`src/rtl/uart_tx_scheduler.sv`:
```
// uart_tx_scheduler: three requesters share one UART transmitter, round-robin arbitrated, 8N1 frames.
// Define UART_TX_PARITY_EN to insert an even-parity bit (8E1).
module uart_tx_scheduler #(
  parameter int CLK_HZ = 12000000,
  parameter int BAUD   = 115200
) (
  input  logic       sys_clk,
  input  logic       sys_rst,
  input  logic [2:0] req,
  input  logic [7:0] data0,
  input  logic [7:0] data1,
  input  logic [7:0] data2,
  output logic [2:0] gnt,
  output logic       busy,
  output logic       uart_tx
);
  localparam int DIV = CLK_HZ / BAUD;
  localparam int CW = $clog2(DIV);
  localparam logic [CW-1:0] LAST = CW'(DIV - 1);
`ifdef UART_TX_PARITY_EN
  typedef enum logic [2:0] {IDLE, START, DATA, PARITY, STOP} state_t;
`else
  typedef enum logic [1:0] {IDLE, START, DATA, STOP} state_t;
`endif
  state_t state, state_n;
  logic [CW-1:0] cnt, cnt_n;
  logic [2:0] bit_cnt, bit_n, gnt_n;
  logic [7:0] sh, sh_n;
  logic [1:0] ptr, ptr_n, p1, p2, win;
  logic wrap, tx_n;
  assign p1 = ptr == 2'd2 ? 2'd0 : ptr + 2'd1;
  assign p2 = ptr == 2'd0 ? 2'd2 : ptr - 2'd1;
  assign win = req[ptr] ? ptr : req[p1] ? p1 : p2;
  assign wrap = cnt == LAST;
  assign busy = state != IDLE;
  // The shifter rotates, so after eight bits it holds the original byte again.
  always_comb begin
    state_n = state;
    cnt_n = cnt + CW'(1);
    bit_n = bit_cnt;
    sh_n = sh;
    ptr_n = ptr;
    gnt_n = 3'b000;
    case (state)
      IDLE: begin
        cnt_n = '0;
        if (|req) begin
          state_n = START;
          sh_n = win == 2'd0 ? data0 : win == 2'd1 ? data1 : data2;
          ptr_n = win == 2'd2 ? 2'd0 : win + 2'd1;
          gnt_n = 3'b001 << win;
        end
      end
      START: if (wrap) begin
        state_n = DATA;
        cnt_n = '0;
        bit_n = '0;
      end
      DATA: if (wrap) begin
        cnt_n = '0;
        sh_n = {sh[0], sh[7:1]};
        bit_n = bit_cnt + 3'd1;
`ifdef UART_TX_PARITY_EN
        if (bit_cnt == 3'd7) state_n = PARITY;
`else
        if (bit_cnt == 3'd7) state_n = STOP;
`endif
      end
`ifdef UART_TX_PARITY_EN
      PARITY: if (wrap) begin
        state_n = STOP;
        cnt_n = '0;
      end
`endif
      STOP: if (wrap) begin
        state_n = IDLE;
        cnt_n = '0;
      end
      default: state_n = IDLE;
    endcase
  end
`ifdef UART_TX_PARITY_EN
  assign tx_n = state_n == START ? 1'b0 : state_n == DATA ? sh_n[0] : state_n == PARITY ? ^sh_n : 1'b1;
`else
  assign tx_n = state_n == START ? 1'b0 : state_n == DATA ? sh_n[0] : 1'b1;
`endif
  always_ff @(posedge sys_clk or posedge sys_rst) begin
    if (sys_rst) begin
      state <= IDLE;
      cnt <= '0;
      bit_cnt <= '0;
      sh <= '0;
      ptr <= '0;
      gnt <= '0;
      uart_tx <= 1'b1;
    end else begin
      state <= state_n;
      cnt <= cnt_n;
      bit_cnt <= bit_n;
      sh <= sh_n;
      ptr <= ptr_n;
      gnt <= gnt_n;
      uart_tx <= tx_n;
    end
  end
endmodule
```
`config.mk`:
```
export PLATFORM = ihp-sg13g2
export DESIGN_NAME = uart_tx_scheduler
export DESIGN_NICKNAME = d
export VERILOG_FILES = /design/src/rtl/uart_tx_scheduler.sv
export SDC_FILE = /design/constraint.sdc
export NUM_CORES = 1
export LEC_CHECK = 0
export CAP_MARGIN = 20
export CORE_UTILIZATION = 30
export CTS_CLUSTER_SIZE = 7
export DETAILED_ROUTE_END_ITERATION = 12
export DONT_BUFFER_PORTS = 1
export GPL_TIMING_DRIVEN = 0
export PLACE_DENSITY = 0.41
export SKIP_CTS_REPAIR_TIMING = 1
export SLEW_MARGIN = 15
export SYNTH_ARGS = -nofsm -noshare
export SYNTH_HDL_FRONTEND = slang
export SYNTH_SLANG_ARGS = --single-unit
```
`constraint.sdc`:
```
create_clock -name sys_clk -period 1.4 [get_ports sys_clk]
set_input_delay 0 -clock sys_clk [delete_from_list [all_inputs] [get_ports sys_clk]]
set_output_delay 0 -clock sys_clk [all_outputs]
set_load 0.1 [all_outputs]
```
# Word level (Yosys, flattened, before mapping)

Cells that the tools add are included.

Flip-flop bits (word level): 26
Input port bits: 29
Output and inout port bits: 5
Word-level logic and storage cells: 69

Add/sub/neg operators: 5
$lt $le $gt $ge: 2
Equality and inequality tests: 13
Shifts and indexed selects: 1
Mux-type cells: 29
Reductions and logical operators: 11

Operator list:

| cell                  | count |
|---|---|
| $mux W8               | 4 |
| $mux W2               | 10 |
| $pmux W8 S2           | 1 |
| $pmux W7 S2           | 1 |
| $mux W3               | 4 |
| $eq A2 B2 Y1 const B  | 5 |
| $pmux W2 S4           | 1 |
| $add A7 B1 Y7 const B | 1 |
| $eq A7 B7 Y1 const B  | 1 |
| $mux W7               | 1 |
| $eq A2 B1 Y1 const B  | 3 |
| $logic_not A2 Y1      | 3 |
| $lt A2 B3 Y1 const B  | 2 |
| $ne A2 B2 Y1 const B  | 3 |
| $pmux W3 S2           | 1 |
| $reduce_and A3 Y1     | 2 |
| $reduce_bool A2 Y1    | 3 |
| $reduce_or A3 Y1      | 2 |
| $add A2 B1 Y2 const B | 2 |
| $bmux W1 S2           | 2 |
| $mux W1               | 4 |
| $add A3 B1 Y3 const B | 1 |
| $eq A3 B3 Y1 const B  | 1 |
| $shl A1 B2 Y3 const A | 1 |
| other kinds (2)       | 2 |

# Logic depth before layout (Yosys ltp)

Gate-level depths: netlist of the first run.

Depth after elaboration: 13
Depth in mapped cells: 7
Depth with buffers taken out: 5

# Worst setup path after synthesis of the first run

No wires, ideal clock.

Path kind: reg2reg
Start point: reg state[1]
End point: reg sh[1]
Library setup time: 129 ps
Arrival time: 1052 ps
Required time: 1271 ps
Path slack: 219 ps
Cell stages (with the launch flop): 6
Buffers on the path: 0
Clock period less this slack: 1181 ps
Cell sequence: dfrbpq_1 -> nor2_2 -> inv_4 -> nor4_2 -> a221oi_1 -> a22oi_1

Word-level cells in the longest chain between the ends: 3
Elaborated cells on any way between the ends: 7
Those cells by class: eq/ne: 3; mux: 1; reduce/logical: 3

Ends and longest elaborated chain:

| element                                                      | line | source |
|---|---|---|
| start, declared                                              | 25   | `state_t state, state_n;` |
| start signal, assigned                                       | 97   | `state <= state_n;` |
| $eq A2 B2 Y1 or $logic_not A2 Y1 (tied branches)             | 44   | `case (state)` |
| $ne A2 B2 Y1 (no line) or $reduce_bool A2 Y1 (tied branches) | --   |  |
| $reduce_and A3 Y1 (no line)                                  | --   |  |
| end signal, assigned                                         | 100  | `sh <= sh_n;` |
| end, declared                                                | 28   | `logic [7:0] sh, sh_n;` |

Several ways; a longest one is shown, not always the timed one.
A chain may end at the register's enable or synchronous reset.

# Worst setup path after layout of the first run

Start point: reg cnt[2]
End point: reg sh[0]

Word-level cells in the longest chain between the ends: 3

Ends and longest elaborated chain:

| element                | line | source |
|---|---|---|
| start, declared        | 26   | `logic [CW-1:0] cnt, cnt_n;` |
| start signal, assigned | 98   | `cnt <= cnt_n;` |
| $eq A7 B7 Y1           | 34   | `assign wrap = cnt == LAST;` |
| $mux W8                | 59   | `DATA: if (wrap) begin` |
| $pmux W8 S2            | 44   |  |
| via sh_n[0]            | 28   |  |

The timed path passes the listed nets, and every way through them passes these cells. The select of a mux whose other input is x is not followed.

==> qor.yml, run 1 <==
netlist-cell-type-count: 29
cp.buffers_inverters: 5
initialDrtViolationCount: 51
cts_tree: "done"
yosys_warnings: 1
synth.largest_area_cell: "dfrbpq_1"
initial_cell_density_of_the_core_pct: 31.2
syn_inst_count: 173
max_freq_mhz: 775
ys_seq_elements: 26
clk_root_buffer_cell: "buf_4"
critical_path.max_stage_delay_ns: 0.20
worstPathRequired_ns: 1.48
worst-slew-pin-transition_ns: 0.430
violations: "negative hold slack"
wire_length_of_the_first_global_routing_pass_um: 8780
grt_start_max_net_pins: 9
post-dp-hpwl_um: 4330
firstDrtPassIters: 4
setup_violation_total_in_the_final_timing_report: 0
cts_inserted_buffers: 5
place.port_buffers: 0
clkLatencyLatePin_ns: 0.20
post-synth-top-area-fraction_pct: 48.4
rsz0062_at_grt: "no"
core_area_mm2: 0.00845
worst_path_most_repeated_cell: "buf_8"
finish.net_count: 250
seq_area_frac_synth_pct: 48.4
drc: 0
max_slew_margin_vs_limit_pct: 82.9
via_density_per_instance: 6.14
nWellTaps: 0
peakVddDrop_uv: 4060
static-leakage-power_nw: 337
cts-htree-levels: 2
worst_clock_skew_ns: 0.00411
chipWidth_um: 129
report.final.hold_viol_count: 1
timing.critical_path.to_type: "flop"
floorplan.rows: 24
max-clock-path-buffers: 2
syn-num-nets: 202
floorplan.die_area_mm2: 0.0166
global_route.overflow_total: 0
netlist_area_mm2: 0.00263
final_cell_mix: "dfrbpq_1 (22), dlygate4sd3_1 (20), inv_1 (18), buf_1 (17), nand2_1 (16)"
syn-mean-instance-area_um2: 15.2
worstPathMaxFanout: 8
cp_slowest_cell: "dfrbpq_2"
timing.critical_path.from_type: "flop"
post_route_antenna_net_violation_count: 0
outcome: "complete, but fails checks"
cts.sink_count: 26
drt_wl_total_um: 5700
holdWs_ns: -0.00802
area_growth_pct: 24.5
timing.final.crit_share_pct: 92.2
report.power.total_mw: 1.98
die_height_um: 129
total_via_count_in_the_routed_design: 1358
list_of_cells_traversed_by_the_critical_path: "and3_1, buf_2, buf_4, and4_1, buf_8, buf_8, nor3_1, a221oi_1, buf_1, o21ai_1"
top_level_ports: 34
final_common_cell: "dfrbpq_1"
top_cells_by_area_synth: "dfrbpq_1 (48%), a22oi_1 (4.9%), o21ai_1 (4.5%)"
drt-wirelength-per-cell_um: 25.8
fanout_violations: 0
power_density_mw_per_mm2: 603
place_inst: 187
layout.filler_cells: 554
slew_viol_final: 0
layout.core_utilization_pct: 38.8
timing.final.crit_period_ns: 1.29
initial_antenna_violation_count: 0
cap_viol_max_count: 0
clkSlewWorstSetupHoldPaths_ns: 0.05
critPathTopFamily: "buffers and inverters"
gr-usage-all-layers_pct: 4.81
gp_congestion: 0.489
criticalPathCategory: "reg -> reg"
vias_in_the_first_global_route: 1357
finish.cell_count_without_fillers: 221
antenna_cells: 0
min-delay-path-class: "in -> reg"
fraction_of_final_layout_cells_with_drive_strength_greater_than_1_pct: 12.7
cp.arrival_ns: 1.37
## cell type report
type | instances | area, um^2 | share of cell area (%)
flip-flops and latches | 26 | 1280 | 39.0
multi-input cells | 122 | 1200 | 36.6
repair buffers | 41 | 530 | 16.2
inverters | 17 | 105 | 3.21
plain buffers | 8 | 79.8 | 2.43
clock buffers | 5 | 72.6 | 2.21
clock inverters | 2 | 10.9 | 0.332
## worst register-to-register path: stages, from the launching register on
cell      delay (ns)
dfrbpq_2        0.20
and3_1          0.13
buf_2           0.08
buf_4           0.10
and4_1          0.17
buf_8           0.09
buf_8           0.08
nor3_1          0.04
a221oi_1        0.13
buf_1           0.13
o21ai_1         0.04
## cells in the mapped netlist
| cell type | count |
|---|---|
| nand2_1 | 16 |
| nor4_2 | 1 |
| nand4_1 | 3 |
| inv_1 | 16 |
| buf_4 | 1 |
| a21oi_1 | 12 |
| nand2b_1 | 3 |
| mux2_1 | 1 |
| inv_4 | 1 |
| a221oi_1 | 4 |
| nor3_1 | 8 |
| a21oi_2 | 1 |
| xor2_1 | 2 |
| nor4_1 | 2 |
| a22oi_1 | 12 |
| dfrbpq_1 | 26 |
| buf_1 | 4 |
| nand3_1 | 10 |
| nor2_2 | 1 |
| nor2b_2 | 1 |
| a21o_1 | 4 |
| nor2_1 | 11 |
| and2_1 | 4 |
| o21ai_1 | 13 |
| and3_1 | 2 |
| and4_1 | 1 |
| xnor2_1 | 2 |
| buf_2 | 3 |
| nor2b_1 | 8 |
## cells by family after synthesis
family	count (synthesis)	share of synthesized area, %
flip-flops	26	48.4
AO/OA/AOI/OAI	46	18.2
buffers and inverters	25	6.41
AND/OR/NAND/NOR	71	24.1
multiplexers	1	0.689
XOR/XNOR	4	2.20
## registers in the layout, indices dropped and copies added (netlist names)
register and cells:
gnt 3, ptr 2, state 2, bit_cnt 3, cnt 7, uart_tx 1, sh 8
## layer usage
metal / GRT usage (%) / routed length (um)
Metal5: 0 / 0
Metal4: 0 / 61
Metal3: 8.18 / 2730
Metal2: 11.4 / 2910
## metrics by stage
stage          area [um^2]  setup TNS (ns)  worst slack, ns
6_report              3280               0            0.110
5_1_grt               3280               0          0.00629
4_1_cts               2820           -1.56           -0.212
3_5_place_dp          2740           -1.36           -0.187
3_3_place_gp          2630          -0.568           -0.130
2_1_floorplan         2630               0            0.219
## worst paths after layout
path	start	slack (ns)	cells past startpoint	end
worst min-delay path	data2[0]	-0.008	2	sh[0]
min in group asynchronous	sys_rst	0.09	2	sh[6]
worst min register to register	sh[1]	0.30	2	sh[1]
max in group asynchronous	sys_rst	0.71	4	gnt[1]
worst max register to register	cnt[2]	0.11	10	sh[0]
worst max-delay path	cnt[2]	0.11	10	sh[0]
## power breakdown
group / total (mW) / internal [mW] / switching (mW)
logic: 0.390 / 0.193 / 0.198
registers: 1.28 / 1.21 / 0.0737
clock network: 0.308 / 0.137 / 0.171
Power figures use the tool's default switching activity.
==> run 2: changes to the inputs <==
ABC_AREA = 1   (was not set)
==> qor.yml, run 2 <==
vias_in_the_first_global_route: 1278
total_cell_area_at_the_placement_stage_mm2: 0.00272
place.port_buffers: 0
violations: "negative hold slack"
area_growth_pct: 14.3
top_level_ports: 34
syn-mean-instance-area_um2: 14.0
die_height_um: 129
metal3_wirelength_um: 2240
reg_with_most_ffs: "sh"
via_density_per_instance: 5.57
initial_antenna_violation_count: 0
worst_clock_skew_ns: 0.00533
core_area_mm2: 0.00853
max-clock-path-buffers: 2
max_freq_mhz: 715
synth.largest_area_cell: "dfrbpq_1"
min-delay-path-class: "in -> reg"
timing.final.crit_share_pct: 99.9
setup_violation_total_in_the_final_timing_report: 0
syn_inst_count: 191
uppermost_layer_routed: "Metal4"
cts_tree: "done"
preCtsSetupSlack_ns: -0.218
worstPathMaxFanout: 8
ys_seq_elements: 26
firstDrtPassIters: 4
total_via_count_in_the_routed_design: 1225
largest_registers: "sh (8), cnt (7)"
nWellTaps: 0
cp_slowest_cell: "nand2_2"
peakVddDrop_uv: 3220
timing.critical_path.from_type: "flop"
drt-metal2-wl_um: 2620
static-leakage-power_nw: 352
worst-slew-pin-transition_ns: 0.427
route.metal4.wl_um: 73
rsz0062_at_grt: "yes"
finish.net_count: 249
worstPathRequired_ns: 1.48
global_route.overflow_total: 0
initial_cell_density_of_the_core_pct: 31.3
slew_viol_final: 0
cts_inserted_buffers: 5
yosys_warnings: 1
drt-wirelength-per-cell_um: 22.4
chipWidth_um: 129
top_cell_types_by_occurrence_after_synthesis: "nand2_1 (53), dfrbpq_1 (26), inv_1 (24)"
post-dp-hpwl_um: 3930
postLayoutSetupSlackWorst_ns: 0.00148
finish.cell_count_without_fillers: 220
report.final.hold_viol_count: 2
outcome: "complete, but fails checks"
gr-usage-all-layers_pct: 4.25
yosys.cell_count.top_type: "nand2_1"
final_common_cell: "nand2_1"
fanout_violations: 0
clk_root_buffer_cell: "buf_4"
largest_register_ffs: 8
post-synth-top-area-fraction_pct: 47.7
initialDrtViolationCount: 66
power_density_mw_per_mm2: 434
cp.arrival_ns: 1.48
synth_ff_type: "dfrbpq_1"
clkLatencyLatePin_ns: 0.19
max_slew_margin_vs_limit_pct: 83.0
floorplan.die_area_mm2: 0.0167
cts.sink_count: 26
netlist-cell-type-count: 25
post_route_antenna_net_violation_count: 0
place_inst: 198
criticalPathCategory: "reg -> reg"
timing.final.crit_period_ns: 1.40
timing.critical_path.to_type: "flop"
clkSlewWorstSetupHoldPaths_ns: 0.05
drt_wl_total_um: 4930
gp_congestion: 0.543
seq_area_frac_synth_pct: 47.7
cts-htree-levels: 2
fraction_of_final_layout_cells_with_drive_strength_greater_than_1_pct: 19.5
antenna_cells: 0
floorplan.rows: 24
netlist_area_mm2: 0.00267
layout.cell_area.non_filler_mm2: 0.00305
cap_viol_max_count: 0
syn-num-nets: 220
wire_length_of_the_first_global_routing_pass_um: 7690
holdWs_ns: -0.0781
drc: 0
final_cell_mix: "nand2_1 (47), inv_1 (26), dfrbpq_1 (24), nand2_2 (15), buf_1 (14)"
critical_path.max_stage_delay_ns: 0.29
list_of_cells_traversed_by_the_critical_path: "inv_8, nand2_2, a21oi_2, nand3_1, nor2_2, buf_8, nand2_1, nand4_1"
top_cells_by_area_synth: "dfrbpq_1 (48%), nand2_1 (14%), inv_1 (4.9%)"
grt_start_max_net_pins: 9
run 2: cell type report:
cell class	instances	area, um^2
buffer	2	38.1
clock buffer	5	72.6
clock inverter	2	10.9
fill	576	5480
inverter	30	200
multi-input combinational	133	1200
sequential	26	1280
timing repair buffer	22	254
run 2: metrics by stage:
| stage | hold WS (ns) | total power, mW | TNS [ns] | util [%] |
|---|---|---|---|---|
| 3_5_place_dp | 0.141 | 1.03 | -1.83 | 31.9 |
| 2_1_floorplan | 0.134 | 1.01 | 0 | - |
| 6_report | -0.0781 | 1.33 | 0 | 35.8 |
| 5_1_grt | -0.0922 | 1.38 | -0.563 | 35.8 |
| 4_1_cts | -0.0710 | 1.33 | -2.04 | 32.9 |
| 3_3_place_gp | 0.143 | 1.02 | -1.46 | 31.3 |
run 2: worst max-delay path, delay by kind of cell, from the launching register on:
family                 cells  cell delay (ns)
DFF                        1             0.22
AOI/OAI and AO/OA          1             0.23
buffers and inverters      2             0.14
and+or+nand+nor            5             0.68
run 2: power by group:
group / switching [mW] / internal [mW] / total, mW
logic: 0.0461 / 0.0288 / 0.0749
clock network: 0.159 / 0.136 / 0.296
registers: 0.00356 / 0.951 / 0.955
total: 0.209 / 1.12 / 1.33
run 2: path summary, 6_finish.rpt:
| check | start | endpoint | slack (ns) | cells past startpoint |
|---|---|---|---|---|
| hold / removal | data0[1] | sh[1] | -0.08 | 2 |
| setup reg to reg | state[0] | sh[5] | 0.001 | 8 |
| hold reg to reg | cnt[0] | cnt[0] | 0.29 | 1 |
| min in group asynchronous | sys_rst | bit_cnt[2] | 0.11 | 2 |
| max in group asynchronous | sys_rst | bit_cnt[0] | 0.98 | 3 |
| setup / recovery | state[0] | sh[5] | 0.001 | 8 |
run 2: cells by family (layout without fill, tap and decap cells):
family / after synthesis / in the layout / share of synthesized area [%]
xor gates and xnor gates: 2 / 2 / 1.09
DFF: 26 / 26 / 47.7
buffers and inverters: 32 / 61 / 8.90
and+or+nand+nor: 116 / 116 / 36.8
AOI/OAI and AO/OA: 15 / 15 / 5.50
run 2: per-layer routing:
| layer | GRT usage [%] | up-vias |
|---|---|---|
| Metal4 | 0.0858 | 0 |
| Metal3 | 7.37 | 15 |
| Metal2 | 9.81 | 528 |
| Metal1 | - | 682 |
| Metal5 | 0 | - |
==> run 3: changes to the inputs <==
CTS_CLUSTER_DIAMETER = 120   (was not set)
HOLD_SLACK_MARGIN = 0.1   (was not set)
==> qor.yml, run 3 (synthesis results as in run 2) <==
worstPathMaxFanout: 8
die_height_um: 129
drc: 0
floorplan.die_area_mm2: 0.0167
initial_antenna_violation_count: 0
reg_with_most_ffs: "sh"
cts-htree-levels: 2
initialDrtViolationCount: 56
max_freq_mhz: 714
clk_root_buffer_cell: "buf_4"
top_level_ports: 34
route.metal4.wl_um: 92
place_inst: 198
cap_viol_max_count: 0
firstDrtPassIters: 4
grt_start_max_net_pins: 9
via_density_per_instance: 5.52
nWellTaps: 0
finish.net_count: 262
cts_tree: "done"
cts.sink_count: 26
timing.critical_path.to_type: "flop"
vias_in_the_first_global_route: 1278
post-dp-hpwl_um: 3930
global_route.overflow_total: 0
peakVddDrop_uv: 3260
cp_slowest_cell: "nand2_2"
worst_clock_skew_ns: 0.00630
max-clock-path-buffers: 2
wire_length_of_the_first_global_routing_pass_um: 7690
max_slew_margin_vs_limit_pct: 83.0
slew_viol_final: 0
worst-path-stages: 8
layout.core_utilization_pct: 38.2
worst-slew-pin-transition_ns: 0.427
place.port_buffers: 0
chipWidth_um: 129
violations: "negative hold slack, negative setup slack"
rsz0062_at_grt: "yes"
total_via_count_in_the_routed_design: 1286
cp.buffers_inverters: 2
area_of_combinational_cells_with_multiple_inputs_mm2: 0.00120
largest_registers: "sh (8), cnt (7)"
final_common_cell: "nand2_1"
critPathTopFamily: "simple AND/OR/NAND/NOR gates"
core_area_mm2: 0.00853
drt_wl_total_um: 5030
clkSlewWorstSetupHoldPaths_ns: 0.05
critical_path.max_stage_delay_ns: 0.29
report.final.hold_viol_count: 2
area_growth_pct: 22.2
metal3_wirelength_um: 2250
holdWs_ns: -0.0773
setup_violation_total_in_the_final_timing_report: 1
post_route_antenna_net_violation_count: 0
power_density_mw_per_mm2: 413
finish.cell_count_without_fillers: 233
antenna_cells: 0
timing.critical_path.from_type: "flop"
gp_congestion: 0.543
largest_register_ffs: 8
cp.arrival_ns: 1.48
whs_path_depth: 2
drt-metal2-wl_um: 2690
cts_inserted_buffers: 5
floorplan.rows: 24
postLayoutSetupSlackWorst_ns: -0.000827
list_of_cells_traversed_by_the_critical_path: "inv_8, nand2_2, a21oi_2, nand3_1, nor2_2, buf_8, nand2_1, nand4_1"
worstPathRequired_ns: 1.48
worstRegToRegCells: 8
min-delay-path-class: "in -> reg"
final_cell_mix: "nand2_1 (47), inv_1 (26), dfrbpq_1 (24), dlygate4sd3_1 (18), nand2_2 (15)"
timing.final.crit_share_pct: 100
criticalPathCategory: "reg -> reg"
drt-wirelength-per-cell_um: 21.6
gr-usage-all-layers_pct: 4.25
ff_latch_area_mm2: 0.00128
fraction_of_final_layout_cells_with_drive_strength_greater_than_1_pct: 18.5
fanout_violations: 0
static-leakage-power_nw: 342
timing.final.crit_period_ns: 1.40
initial_cell_density_of_the_core_pct: 31.3
clkLatencyLatePin_ns: 0.20
outcome: "complete, but fails checks"
layout.filler_cells: 569
## run 3: changes by cell type in the layout (fill, tap and decap cells not counted)
| cell | previous run | this run |
|---|---|---|
| dlygate4sd3_1 | 5 | 18 |
## run 3: worst register-to-register path, delay by kind of cell (launching register included)
family                 cells  stage delay [ns]
flip-flops                 1             0.22
AND/OR/NAND/NOR            5             0.69
buffers and inverters      2             0.14
AO/OA/AOI/OAI              1             0.23
## run 3: path summary, 6_finish.rpt
| kind | start | end | slack [ns] |
|---|---|---|---|
| max | state[0] | sh[5] | -0.0008 |
| min | data0[1] | sh[1] | -0.08 |
| min in group asynchronous | sys_rst | bit_cnt[2] | 0.11 |
| min reg2reg | cnt[0] | cnt[0] | 0.29 |
| max reg2reg | state[0] | sh[5] | -0.0008 |
| max in group asynchronous | sys_rst | bit_cnt[0] | 0.99 |
## run 3: layout make-up
cell class	count	area share [%]
plain buffers	2	1.17
clock buffers	5	2.22
clock inverters	2	0.334
inverters	30	6.11
multi-input cells	133	36.7
flip-flops and latches	26	39.1
repair buffers	35	14.3
## run 3: metal layers
| metal | share of wire (%) | vias to the layer above | global-route usage (%) |
|---|---|---|---|
| Metal5 | 0 | - | 0 |
| Metal1 | - | 708 | - |
| Metal2 | 54 | 563 | 9.81 |
| Metal4 | 1.8 | 0 | 0.0858 |
| Metal3 | 45 | 15 | 7.37 |
## run 3: power breakdown
part	internal (mW)	total (mW)	switching [mW]
sequential	0.951	0.954	0.00356
clock	0.136	0.297	0.160
combinational	0.0482	0.0970	0.0488
## run 3: through the flow
| step | total power [mW] | worst slack [ns] | setup TNS (ns) | cell area (um^2) |
|---|---|---|---|---|
| after floorplan | 1.01 | 0.106 | 0 | 2670 |
| after global placement | 1.02 | -0.167 | -1.46 | 2670 |
| after detailed placement | 1.03 | -0.218 | -1.83 | 2720 |
| after CTS | 1.33 | -0.241 | -2.04 | 2810 |
| after global routing | 1.41 | -0.0697 | -0.563 | 3260 |
| final | 1.35 | -0.000827 | -0.000827 | 3260 |
